[src/rtl/embedded_sync_encoder.sv]
// Camera-style word stream generator with embedded sync codes (FS=0, LS=1, LE=2, FE=3).
// Define EMBEDDED_SYNC_TEST_PATTERN_EN to replace the pixel handshake with a moving ramp pattern.
module embedded_sync_encoder #(
  parameter int VIDEO_BIT_WIDTH  = 8,
  parameter int OUTPUT_BIT_WIDTH = 10,
  parameter int H_ACTIVE         = 752,
  parameter int V_ACTIVE         = 480,
  parameter int H_BLANK          = 94,
  parameter int V_BLANK          = 45,
  parameter int BLANK_WORD       = 4
) (
  input  logic                        pxclk,
  input  logic                        reset,
  input  logic                        enable,
  input  logic                        word_en,
  input  logic                        pix_valid,
  input  logic [VIDEO_BIT_WIDTH-1:0]  pix_data,
  output logic                        pix_ready,
  output logic                        tx_data_valid,
  output logic [OUTPUT_BIT_WIDTH-1:0] tx_data_payload,
  output logic                        frame_active,
  output logic                        underflow,
  input  logic                        underflow_clr
);

  localparam int VW   = VIDEO_BIT_WIDTH;
  localparam int OW   = OUTPUT_BIT_WIDTH;
  localparam int PAD  = OW - VW;
  localparam int BMAX = (H_BLANK > V_BLANK) ? H_BLANK : V_BLANK;
  localparam int CW   = (H_ACTIVE > 1) ? $clog2(H_ACTIVE) : 1;
  localparam int LW   = (V_ACTIVE > 1) ? $clog2(V_ACTIVE) : 1;
  localparam int BW   = (BMAX > 1) ? $clog2(BMAX) : 1;

  localparam logic [CW-1:0] H_LAST  = CW'(H_ACTIVE - 1);
  localparam logic [LW-1:0] V_LAST  = LW'(V_ACTIVE - 1);
  localparam logic [BW-1:0] HB_LAST = BW'((H_BLANK > 0) ? H_BLANK - 1 : 0);
  localparam logic [BW-1:0] VB_LAST = BW'((V_BLANK > 0) ? V_BLANK - 1 : 0);

  localparam logic [OW-1:0] CODE_FS   = OW'(0);
  localparam logic [OW-1:0] CODE_LS   = OW'(1);
  localparam logic [OW-1:0] CODE_LE   = OW'(2);
  localparam logic [OW-1:0] CODE_FE   = OW'(3);
  localparam logic [OW-1:0] MIN_WORD  = OW'(4);
  localparam logic [OW-1:0] BLANK_VAL = OW'(BLANK_WORD);

  typedef enum logic [2:0] {
    IDLE, FS, LS, ACTIVE, LE, HBLANK, FE, VBLANK
  } state_t;

  state_t        state;
  logic [CW-1:0] col_cnt;
  logic [LW-1:0] line_cnt;
  logic [BW-1:0] blank_cnt;

  logic [VW-1:0] pix_value;
  logic          pix_present;
  logic [OW-1:0] pix_shifted;
  logic [OW-1:0] active_word;
  logic          underflow_set;

`ifdef EMBEDDED_SYNC_TEST_PATTERN_EN
  logic [VW-1:0] frame_cnt;
  logic          unused_pix;

  // Ramp shifts by one code per frame so consecutive frames are distinguishable.
  assign pix_value     = VW'(col_cnt) + frame_cnt;
  assign pix_present   = 1'b1;
  assign pix_ready     = 1'b0;
  assign underflow_set = 1'b0;
  assign unused_pix    = ^{pix_valid, pix_data};
`else
  assign pix_value     = pix_data;
  assign pix_present   = pix_valid;
  assign pix_ready     = (state == ACTIVE) && word_en;
  assign underflow_set = (state == ACTIVE) && word_en && !pix_valid;
`endif

  assign pix_shifted = {pix_value, {PAD{1'b0}}};

  // Pixel codes must never alias a sync code; a missing pixel becomes the lowest legal word.
  always_comb begin
    // NOTE: default first so every path assigns active_word and no latch is inferred.
    active_word = MIN_WORD;
    if (pix_present && (pix_shifted >= MIN_WORD))
      active_word = pix_shifted;
  end

  // NOTE: all state here uses non-blocking assignments so every register samples pre-edge values.
  always_ff @(posedge pxclk) begin
    if (reset) begin
      state           <= IDLE;
      col_cnt         <= '0;
      line_cnt        <= '0;
      blank_cnt       <= '0;
      tx_data_valid   <= 1'b0;
      tx_data_payload <= BLANK_VAL;
      frame_active    <= 1'b0;
      underflow       <= 1'b0;
`ifdef EMBEDDED_SYNC_TEST_PATTERN_EN
      frame_cnt       <= '0;
`endif
    end else begin
      tx_data_valid <= word_en;

      // A new underflow event wins over a simultaneous clear.
      if (underflow_set)
        underflow <= 1'b1;
      else if (underflow_clr)
        underflow <= 1'b0;

      if (word_en) begin
        case (state)
          IDLE: begin
            tx_data_payload <= BLANK_VAL;
            frame_active    <= 1'b0;
            if (enable)
              state <= FS;
          end
          FS: begin
            tx_data_payload <= CODE_FS;
            frame_active    <= 1'b1;
            line_cnt        <= '0;
            state           <= LS;
          end
          LS: begin
            tx_data_payload <= CODE_LS;
            col_cnt         <= '0;
            state           <= ACTIVE;
          end
          ACTIVE: begin
            tx_data_payload <= active_word;
            if (col_cnt == H_LAST)
              state <= LE;
            else
              col_cnt <= col_cnt + CW'(1);
          end
          LE: begin
            tx_data_payload <= CODE_LE;
            if (line_cnt == V_LAST) begin
              state <= FE;
            end else if (H_BLANK == 0) begin
              line_cnt <= line_cnt + LW'(1);
              state    <= LS;
            end else begin
              blank_cnt <= '0;
              state     <= HBLANK;
            end
          end
          HBLANK: begin
            tx_data_payload <= BLANK_VAL;
            if (blank_cnt == HB_LAST) begin
              line_cnt <= line_cnt + LW'(1);
              state    <= LS;
            end else begin
              blank_cnt <= blank_cnt + BW'(1);
            end
          end
          FE: begin
            tx_data_payload <= CODE_FE;
            line_cnt        <= '0;
`ifdef EMBEDDED_SYNC_TEST_PATTERN_EN
            frame_cnt       <= frame_cnt + VW'(1);
`endif
            if (V_BLANK == 0) begin
              state <= enable ? FS : IDLE;
            end else begin
              blank_cnt <= '0;
              state     <= VBLANK;
            end
          end
          VBLANK: begin
            tx_data_payload <= BLANK_VAL;
            frame_active    <= 1'b0;
            if (blank_cnt == VB_LAST)
              state <= enable ? FS : IDLE;
            else
              blank_cnt <= blank_cnt + BW'(1);
          end
          default: state <= IDLE;
        endcase
      end
    end
  end

endmodule

[config.mk]
export PLATFORM = ihp-sg13g2
export DESIGN_NAME = embedded_sync_encoder
export DESIGN_NICKNAME = d
export VERILOG_FILES = /design/src/rtl/embedded_sync_encoder.sv
export SDC_FILE = /design/constraint.sdc
export NUM_CORES = 1
export LEC_CHECK = 0
export BUFFER_PORTS_ARGS = -buffer_cell sg13g2_buf_2
export CAP_MARGIN = 0
export CORE_ASPECT_RATIO = 1.5
export CORE_UTILIZATION = 24
export DETAILED_ROUTE_END_ITERATION = 8
export PLACE_DENSITY = 0.45
export SLEW_MARGIN = 20
export SYNTH_ARGS = -nofsm -noshare
export SYNTH_HDL_FRONTEND = slang
export SYNTH_SLANG_ARGS = --single-unit
export TNS_END_PERCENT = 50
[constraint.sdc]
create_clock -name pxclk -period 1.2 [get_ports pxclk]
set_clock_uncertainty 0.15 [all_clocks]
set_input_delay 0.06 -clock pxclk [delete_from_list [all_inputs] [get_ports pxclk]]
set_output_delay 0.06 -clock pxclk [all_outputs]
set_load 0.01 [all_outputs]
==> results of run 1 <==
==> state kept, by name, summed over array words and instances, names as in the netlist <==
signal	cells
blank_cnt	7
col_cnt	10
frame_active	1
line_cnt	9
state	3
tx_data_payload	10
tx_data_valid	1
underflow	1
==> final cells by class <==
cell class,count,area share [%]
repair buffers,144,22.5
clock inverters,6,0.512
flip-flops and latches,42,32.7
inverters,15,1.28
clock buffers,9,3.33
tie cells,42,4.78
multi-input cells,210,35.0
==> path summary, 6_finish.rpt <==
path,cells past startpoint,start,slack [ns],to
setup / recovery,6,state[1]$_SDFFE_PP0P_,-0.07,line_cnt[3]$_SDFFE_PP0P_
hold / removal,3,reset,0.04,tx_data_payload[8]$_SDFFE_PP0P_
setup reg to reg,6,state[1]$_SDFFE_PP0P_,-0.07,line_cnt[3]$_SDFFE_PP0P_
hold reg to reg,2,frame_active$_SDFFE_PP0P_,0.15,frame_active$_SDFFE_PP0P_
==> stage by stage <==
step / setup slack [ns] / power [mW]
5_1_grt: -0.130 / 3.23
6_report: -0.0653 / 3.11
4_1_cts: -0.0583 / 3.11
3_5_place_dp: -0.0969 / 2.09
3_3_place_gp: -0.0887 / 2.09
2_1_floorplan: -0.0256 / 2.02
==> where the power goes <==
part	internal (mW)	switching [mW]	total, mW
Sequential	1.91	0.00551	1.92
Combinational	0.111	0.107	0.219
Clock	0.566	0.407	0.974
==> Yosys cell counts (6+ instances only) <==
| cell type | number | area (um^2) |
|---|---|---|
| and4_1 | 7 | 102 |
| nor2b_1 | 7 | 63.5 |
| a21oi_1 | 22 | 200 |
| nand3_1 | 10 | 90.7 |
| nor3_1 | 11 | 99.8 |
| inv_1 | 15 | 81.6 |
| o21ai_1 | 13 | 118 |
| nand2b_1 | 12 | 109 |
| and2_1 | 17 | 154 |
| nand2_1 | 21 | 152 |
| buf_1 | 6 | 43.5 |
| a22oi_1 | 10 | 108 |
| xnor2_1 | 6 | 87.1 |
| dfrbpq_1 | 42 | 2060 |
| nand4_1 | 11 | 120 |
| nor2_1 | 36 | 261 |
==> per-layer routing <==
metal   routed length (um)  vias up  share of wire [%]
Metal1                   -     1341                  -
Metal5                   0        -                  0
Metal4                 283        0                3.0
Metal3                3440       25                 37
Metal2                5610     1034                 60
==> worst min-delay path, delay by kind of cell <==
family        cells  cell delay [ns]
buf+inv           2             0.21
simple gates      1             0.06
==> kinds of logic (layout without fill, tap and decap cells) <==
| family | after synthesis | after routing | share of synthesized area (%) |
|---|---|---|---|
| compound gates | 50 | 50 | 11.3 |
| buf+inv | 32 | 174 | 6.32 |
| simple gates | 147 | 147 | 30.5 |
| xor+xnor | 10 | 10 | 3.33 |
| mux | 3 | 3 | 1.25 |
| other cells | 1 | 42 | 0.166 |
| flops | 42 | 42 | 47.1 |
==> repair_timing <==
action / 4_1_cts / 5_1_grt
hold buffers: 11 / 0
setup buffers: 8 / 18
gates resized for setup: 27 / 52
cloned: 0 / 0
endpoints found under the setup margin: 31 / 39
hold endpoints to repair: 11 / 0
pin swaps: 19 / 31
==> flow_summary_export.csv, run 1 <==
group,metric,value,unit
drt,drt_pass1_iterations,4,
place,dp_cells,417,
sta,fin_crit_sh,105,%
global_routing,grt_max_degree,9,
floorplanning,taps,0,
clocking,cts_max_path_buffers,2,
sta,fmax,0.790,GHz
floorplanning,fp.dieW,145,um
setup_path,path_class,"flop to flop",
setup_path,cp-start-kind,"flop",
pwr,power_density,487,nW/um^2
sta,rsz0062_at_grt,"yes",
place,port_buffers,27,
logic_synthesis,seq_area_frac_synth,47.1,%
drt,wl,9340,um
logic_synthesis,ys_warn_count,1,
place,hpwl,7010,um
sta,worst_slew_pin_slew,0.193,ns
sta,fin_ws,-0.0653,ns
global_routing,grtUsagemetal4,0.0323,%
global_routing,metal3_usage,6.06,%
floorplanning,rows,43,
final_layout,diodes,0,
clocking,h-tree-depth,3,
sta,drv_slew,0,
logic_synthesis,synthFlopType,"dfrbpq_1",
final_layout,final_cell_mix,"75 x buf_1, 45 x buf_2, 42 x tiehi",
clocking,clk_pin_slew,0.03,ns
final_layout,seqCellArea,2080,um^2
clocking,clock_sinks,42,
drt,drtIter0Drc,104,
final_layout,drive_gt1_share,25.6,%
outcome,violations,"setup timing",
sta,drv_fanout,0,
drt,avgRoutedWirePerCell,20.0,um
final_layout,final_common_cell,"buf_1",
drt,vias,2400,
global_routing,use_metal2,12.9,%
sta,hold_viol_final,0,
clocking,tritoncts,"built",
global_routing,grt-busiest-layer,"Metal2",
logic_synthesis,synth-seq-cells,42,
logic_synthesis,syn_inst,285,
clocking,cts_root_buf,"buf_8",
global_routing,grt_pass1_wl,14600,um
drt,route.detailed.drc,0,
global_routing,grt_pass1_vias,2375,
sta,setup_viol,14,
setup_path,cp.required,1.11,ns
sta,slew_headroom,92.3,%
logic_synthesis,syn-cell-area,4370,um^2
floorplanning,ios,28,
sta,final.min_clock_period,1.27,ns
sta,fin_hold_ws,0.0424,ns
min_path,hp-class,"primary input to flop",
clocking,numCtsBuffers,9,
sta,setup-tns-final,-0.539,ns
place,place_congestion,0.510,
final_layout,fin_util,35.9,%
final_layout,nets,478,
logic_synthesis,synth.avg_cell_area,15.3,um^2
setup_path,cp_cell_sequence,"nand3b_1 > or4_1 > buf_2 > a21oi_1 > xnor2_1 > nor2_1",
floorplanning,initial_core_util,24.5,%
setup_path,path_buf_inv,1,
final_layout,post_layout_nonfiller_instances,468,
drt,via_per_inst,5.13,
floorplanning,coreArea,17800,um^2
final_layout,nFillCells,1184,
setup_path,end_kind,"flop",
place,placed_area,5360,um^2
final_layout,final_area,6380,um^2
flow_run,max_cap_violations,0,
setup_path,crit_arrival,1.18,ns
global_routing,overflow,0,
floorplanning,die_h,200,um
global_routing,antenna_found_initial,0,
pwr,power.leakage,739,nW
setup_path,cpPeakStageDelay,0.29,ns
setup_path,cp_slowest_cell,"or4_1",
drt,drtAntennaViolNets,0,
final_layout,area_growth,46.1,%
pwr,vdd_ir_drop_max,4.47,mV
setup_path,cp_top_family,"simple AND/OR/NAND/NOR gates",
floorplanning,dieArea,29100,um^2
logic_synthesis,ys_types,30,
outcome,status,"finished with violations",
global_routing,grt_use_total,4.51,%
setup_path,cp_max_fo,5,
final_layout,multiInputGateArea,2230,um^2
clocking,worstSkewPairLatency,0.18,ns
Power figures use the tool's default switching activity.
==> run 2: changes to the inputs <==
CELL_PAD_IN_SITES_DETAIL_PLACEMENT = 0   (was unset)
CELL_PAD_IN_SITES_GLOBAL_PLACEMENT = 1   (was unset)
CTS_BUF_LIST = sg13g2_buf_4 sg13g2_buf_8   (was unset)
HOLD_SLACK_MARGIN = 0.12   (was unset)
PLACE_DENSITY = 0.53   (was 0.45)
==> run 2 against run 1 <==
The flow still finishes with violations (setup timing). Total power shrank 0.48%. Critical path depth is the same. Register-to-register slack is essentially flat. Flip-flop and latch count is the same. Cell count shrank 3.0%. Hold slack gained 0.098 ns. Global-route usage grew 0.20 points. Via count shrank 1.8%. Highest routed layer unchanged.
==> flow_summary_export.csv, run 2 (synthesis gave the netlist of run 1 again) <==
group,metric,value,unit
outcome,status,"finished with violations",
outcome,violations,"setup timing",
pwr,power.leakage,752,nW
setup_path,r2r_cells,6,
final_layout,final_cell_mix,"71 x buf_1, 42 x tiehi, 40 x buf_2",
sta,rsz0062_at_grt,"yes",
global_routing,antenna_found_initial,0,
min_path,hp-class,"primary input to flop",
global_routing,overflow,0,
final_layout,seqCellArea,2070,um^2
setup_path,cp.required,1.11,ns
clocking,cts_max_path_buffers,2,
place,placed_area,5340,um^2
clocking,tritoncts,"built",
setup_path,cpPeakStageDelay,0.30,ns
clocking,clk_pin_slew,0.03,ns
setup_path,cp_max_fo,7,
final_layout,multiInputGateArea,2150,um^2
floorplanning,die_h,200,um
global_routing,grt_pass1_vias,2349,
setup_path,cp_cell_sequence,"nand3b_1 > or4_1 > buf_1 > a21oi_2 > nand3_1 > a21oi_1",
sta,worst_slew_pin_slew,0.175,ns
sta,drv_slew,0,
final_layout,diodes,0,
sta,fmax,0.781,GHz
setup_path,crit-reg2reg-launch,"state[1]$_SDFFE_PP0P_",
min_path,hp-start,"word_en",
setup_path,crit_arrival,1.19,ns
floorplanning,dieArea,29100,um^2
min_path,min_path_cells,4,
floorplanning,taps,0,
sta,setup_viol,19,
place,port_buffers,27,
clocking,h-tree-depth,3,
sta,slew_headroom,93.0,%
sta,fin_hold_ws,0.141,ns
floorplanning,initial_core_util,24.5,%
sta,final.min_clock_period,1.28,ns
drt,drt_pass1_iterations,4,
place,place_congestion,0.517,
setup_path,cp_slowest_cell,"or4_1",
final_layout,nFillCells,1216,
final_layout,final_area,6050,um^2
drt,via_per_inst,5.19,
drt,wl,9360,um
floorplanning,ios,28,
global_routing,grt_max_degree,9,
pwr,power_density,511,nW/um^2
clocking,numCtsBuffers,9,
drt,drtAntennaViolNets,0,
flow_run,max_cap_violations,0,
setup_path,path_class,"flop to flop",
sta,fin_crit_sh,107,%
clocking,cts_root_buf,"buf_8",
global_routing,grt_use_total,4.71,%
drt,vias,2358,
sta,setup-tns-final,-0.404,ns
final_layout,reg.largest.list,"col_cnt x10, tx_data_payload x10, line_cnt x9",
final_layout,area_growth,38.6,%
setup_path,rr_endpoint,"line_cnt[6]$_SDFFE_PP0P_",
sta,hold_viol_final,0,
floorplanning,rows,43,
drt,avgRoutedWirePerCell,20.6,um
pwr,vdd_ir_drop_max,4.63,mV
floorplanning,coreArea,17800,um^2
drt,route.detailed.drc,0,
clocking,worstSkewPairLatency,0.18,ns
final_layout,final_common_cell,"buf_1",
setup_path,cp-start-kind,"flop",
global_routing,grt_pass1_wl,15000,um
final_layout,fin_util,34.0,%
drt,drtIter0Drc,96,
setup_path,rrSetupSlack,-0.08,ns
place,hpwl,7120,um
clocking,clock_sinks,42,
sta,drv_fanout,0,
floorplanning,fp.dieW,145,um
setup_path,end_kind,"flop",
sta,fin_ws,-0.0798,ns
final_layout,drive_gt1_share,18.5,%
final_layout,nets,464,
min_path,min_to,"blank_cnt[0]$_SDFFE_PP0P_",
==> run 2: final cells by class <==
class	instances	area share [%]
Multi-Input combinational cell	210	35.6
Tie cell	42	5.04
Timing Repair Buffer	130	19.8
Clock buffer	9	3.51
Clock inverter	6	0.540
Inverter	15	1.35
Sequential cell	42	34.2
==> run 2: report_power, final <==
group	internal, mW	total, mW	switching, mW
clock network	0.566	0.977	0.410
registers	1.91	1.91	0.00626
logic	0.0960	0.201	0.105
total	2.57	3.09	0.522
==> run 2: worst max path at each step <==
stage | cells after the start | slack [ns] | startpoint | endpoint
global route | 6 | -0.13 | state[1]$_SDFFE_PP0P_ | line_cnt[6]$_SDFFE_PP0P_
CTS | 5 | -0.06 | state[1]$_SDFFE_PP0P_ | line_cnt[7]$_SDFFE_PP0P_
global placement | 7 | -0.11 | state[1]$_SDFFE_PP0P_ | blank_cnt[3]$_SDFFE_PP0P_
floorplan | 7 | -0.03 | state[0]$_SDFFE_PP0P_ | line_cnt[7]$_SDFFE_PP0P_
detailed placement | 5 | -0.12 | state[2]$_SDFFE_PP0P_ | blank_cnt[6]$_SDFFE_PP0P_
finish | 6 | -0.08 | state[1]$_SDFFE_PP0P_ | line_cnt[6]$_SDFFE_PP0P_
==> run 2: stage by stage <==
stage	total power, mW	setup WS [ns]	cells
after detailed placement	2.09	-0.116	414
after global routing	3.22	-0.127	454
final	3.09	-0.0798	454
after CTS	3.13	-0.0617	447
after floorplan	2.02	-0.0256	326
after global placement	2.09	-0.108	414
==> run 2: per-layer routing <==
| metal | global-route usage (%) | up-vias | wire, um |
|---|---|---|---|
| Metal2 | 13.7 | 1016 | 5750 |
| Metal5 | 0 | - | 0 |
| Metal1 | - | 1316 | - |
| Metal3 | 6.18 | 26 | 3500 |
| Metal4 | 0 | 0 | 111 |
==> run 2: worst max-delay path: cells and delay by family (launching register included) <==
kind,cells,cell delay (ns)
buffers and inverters,1,0.11
AND/OR/NAND/NOR,3,0.52
AO/OA/AOI/OAI,2,0.17
flip-flops,1,0.21
==> run 2: timing repair <==
action,CTS,global route
gates resized for setup,27,6
gates cloned,0,0
hold buffers,13,0
setup buffers,5,7
endpoints found under the hold margin,12,0
setup endpoints to repair,37,39
pin swaps,19,10
==> run 3: changes to the inputs <==
BUFFER_PORTS_ARGS = unset   (was -buffer_cell sg13g2_buf_2)
CELL_PAD_IN_SITES_DETAIL_PLACEMENT = 1   (was 0)
DONT_BUFFER_PORTS = 1   (was unset)
GPL_TIMING_DRIVEN = 0   (was unset)
PLACE_DENSITY = 0.5   (was 0.53)
==> run 3 against run 2 <==
The run still ends with setup timing unresolved. First-iteration DRC count shrank 38%. Maximum frequency shrank 4.5%. Clock power grew 0.9%. Sequential share of layout area grew 0.62 points.
==> flow_summary_export.csv, run 3 (synthesis gave the netlist of run 1 again) <==
group,metric,value,unit
outcome,status,"finished with violations",
outcome,violations,"setup timing",
clocking,tritoncts,"built",
final_layout,nets,413,
sta,drv_fanout,0,
setup_path,path_class,"flop to flop",
pwr,combPwrFrac,7.6,%
place,port_buffers,0,
final_layout,area_growth,36.2,%
clocking,clk_pin_slew,0.03,ns
sta,rsz0062_at_grt,"yes",
global_routing,grt_pass1_wl,15700,um
sta,hold_viol_final,0,
global_routing,grt_max_degree,9,
global_routing,overflow,0,
drt,avgRoutedWirePerCell,25.6,um
setup_path,crit_arrival,1.25,ns
clocking,h-tree-depth,3,
final_layout,post_layout_nonfiller_instances,403,
drt,vias,2251,
drt,drt_pass1_iterations,4,
global_routing,grt_pass1_vias,2280,
sta,fin_crit_sh,112,%
final_layout,reg.largest.list,"col_cnt x10, tx_data_payload x10, line_cnt x9",
place,hpwl,7410,um
pwr,switching_share,17.2,%
sta,setup-tns-final,-3.22,ns
setup_path,cp_max_fo,6,
sta,final.min_clock_period,1.34,ns
floorplanning,die_h,200,um
place,dp_cells,339,
final_layout,final_common_cell,"tiehi",
pwr,p_sw,0.539,mW
place,place_congestion,0.493,
clocking,clock_sinks,42,
drt,via_per_inst,5.59,
setup_path,cp.required,1.11,ns
global_routing,antenna_found_initial,0,
floorplanning,initial_core_util,24.5,%
floorplanning,taps,0,
floorplanning,coreArea,17800,um^2
global_routing,grt_use_total,4.94,%
floorplanning,rows,43,
drt,wl,10300,um
setup_path,end_kind,"flop",
sta,drv_slew,0,
min_path,hp-class,"primary input to flop",
pwr,total_power,3.14,mW
final_layout,nFillCells,1304,
pwr,power_density,529,nW/um^2
setup_path,cp-start-kind,"flop",
sta,worst_slew_pin_slew,0.266,ns
pwr,vdd_ir_drop_max,4.06,mV
pwr,power.leakage,737,nW
pwr,pwr-share-seq,61.1,%
drt,drtAntennaViolNets,0,
floorplanning,ios,28,
sta,fmax,0.746,GHz
final_layout,final_cell_mix,"42 x tiehi, 35 x dfrbpq_1, 32 x buf_1",
floorplanning,fp.dieW,145,um
pwr,internal-power,2.60,mW
final_layout,drive_gt1_share,19.6,%
sta,slew_headroom,89.4,%
flow_run,max_cap_violations,0,
clocking,worstSkewPairLatency,0.18,ns
drt,drtIter0Drc,60,
clocking,numCtsBuffers,9,
clocking,cts_max_path_buffers,2,
sta,fin_ws,-0.140,ns
pwr,clkPwrFrac,31.4,%
final_layout,diodes,0,
drt,route.detailed.drc,0,
sta,setup_viol,36,
clocking,cts_root_buf,"buf_8",
floorplanning,dieArea,29100,um^2
==> run 3: changes by cell type in the layout (fill, tap and decap cells not counted), moves of 5 or more <==
cell / delta
buf_1: -39
buf_2: -28
buf_8: +14
nor2_1: -5
nor2_2: +5
==> run 3: area by class of cell <==
cell class,instances,area [um^2],area share (%)
clock buffers,9,212,3.57
tie cells,42,305,5.13
repair buffers,67,909,15.3
plain buffers,12,172,2.90
inverters,15,81.6,1.37
clock inverters,6,32.7,0.549
flip-flops and latches,42,2070,34.8
multi-input cells,210,2160,36.4
==> run 3: timing repair <==
action	CTS	global route
pin swaps	30	22
hold buffers	14	0
endpoints found under the hold margin	27	0
gates resized for setup	58	25
endpoints found under the setup margin	41	36
setup buffers	25	17
==> run 3: critical path, cell delays in order, from the launching register on <==
cell      delay (ns)
dfrbpq_2        0.21
buf_8           0.08
buf_2           0.07
buf_8           0.07
nand3b_1        0.08
buf_4           0.11
o21ai_1         0.15
buf_4           0.16
nor2_1          0.04
o21ai_1         0.05
o21ai_1         0.06
==> run 3: power by group through the flow <==
stage	clock [mW]	combinational [mW]	sequential, mW
floorplan	0	0.0942	1.93
global route	1.08	0.260	1.92
finish	0.986	0.238	1.92
global placement	0	0.124	1.93
detailed placement	0	0.135	1.93
CTS	1.02	0.218	1.92
==> run 3: worst paths after layout <==
path / startpoint / endpoint / slack (ns) / cells after the start
max: state[1]$_SDFFE_PP0P_ / col_cnt[9]$_SDFFE_PP0P_ / -0.14 / 10
min: word_en / frame_active$_SDFFE_PP0P_ / 0.12 / 4
max reg2reg: state[1]$_SDFFE_PP0P_ / col_cnt[9]$_SDFFE_PP0P_ / -0.14 / 10
min reg2reg: col_cnt[9]$_SDFFE_PP0P_ / col_cnt[9]$_SDFFE_PP0P_ / 0.14 / 1
==> run 3: metal layers <==
metal | share of wire (%) | wire (um) | global-route usage, %
Metal2 | 57 | 5930 | 13.3
Metal3 | 39 | 4030 | 6.96
Metal4 | 3.6 | 376 | 0.388
Metal5 | 0 | 0 | 0
==> run 3: stage by stage <==
| step | area (um^2) | hold WS [ns] | util, % | setup slack (ns) |
|---|---|---|---|---|
| after CTS | 5710 | 0.125 | 32.1 | -0.154 |
| after global routing | 5940 | 0.141 | 33.4 | -0.230 |
| after global placement | 4680 | 0.0363 | 26.3 | -0.188 |
| after detailed placement | 4780 | 0.0423 | 26.9 | -0.484 |
| after floorplan | 4680 | 0.0336 | - | -0.0256 |
| final | 5940 | 0.122 | 33.4 | -0.140 |
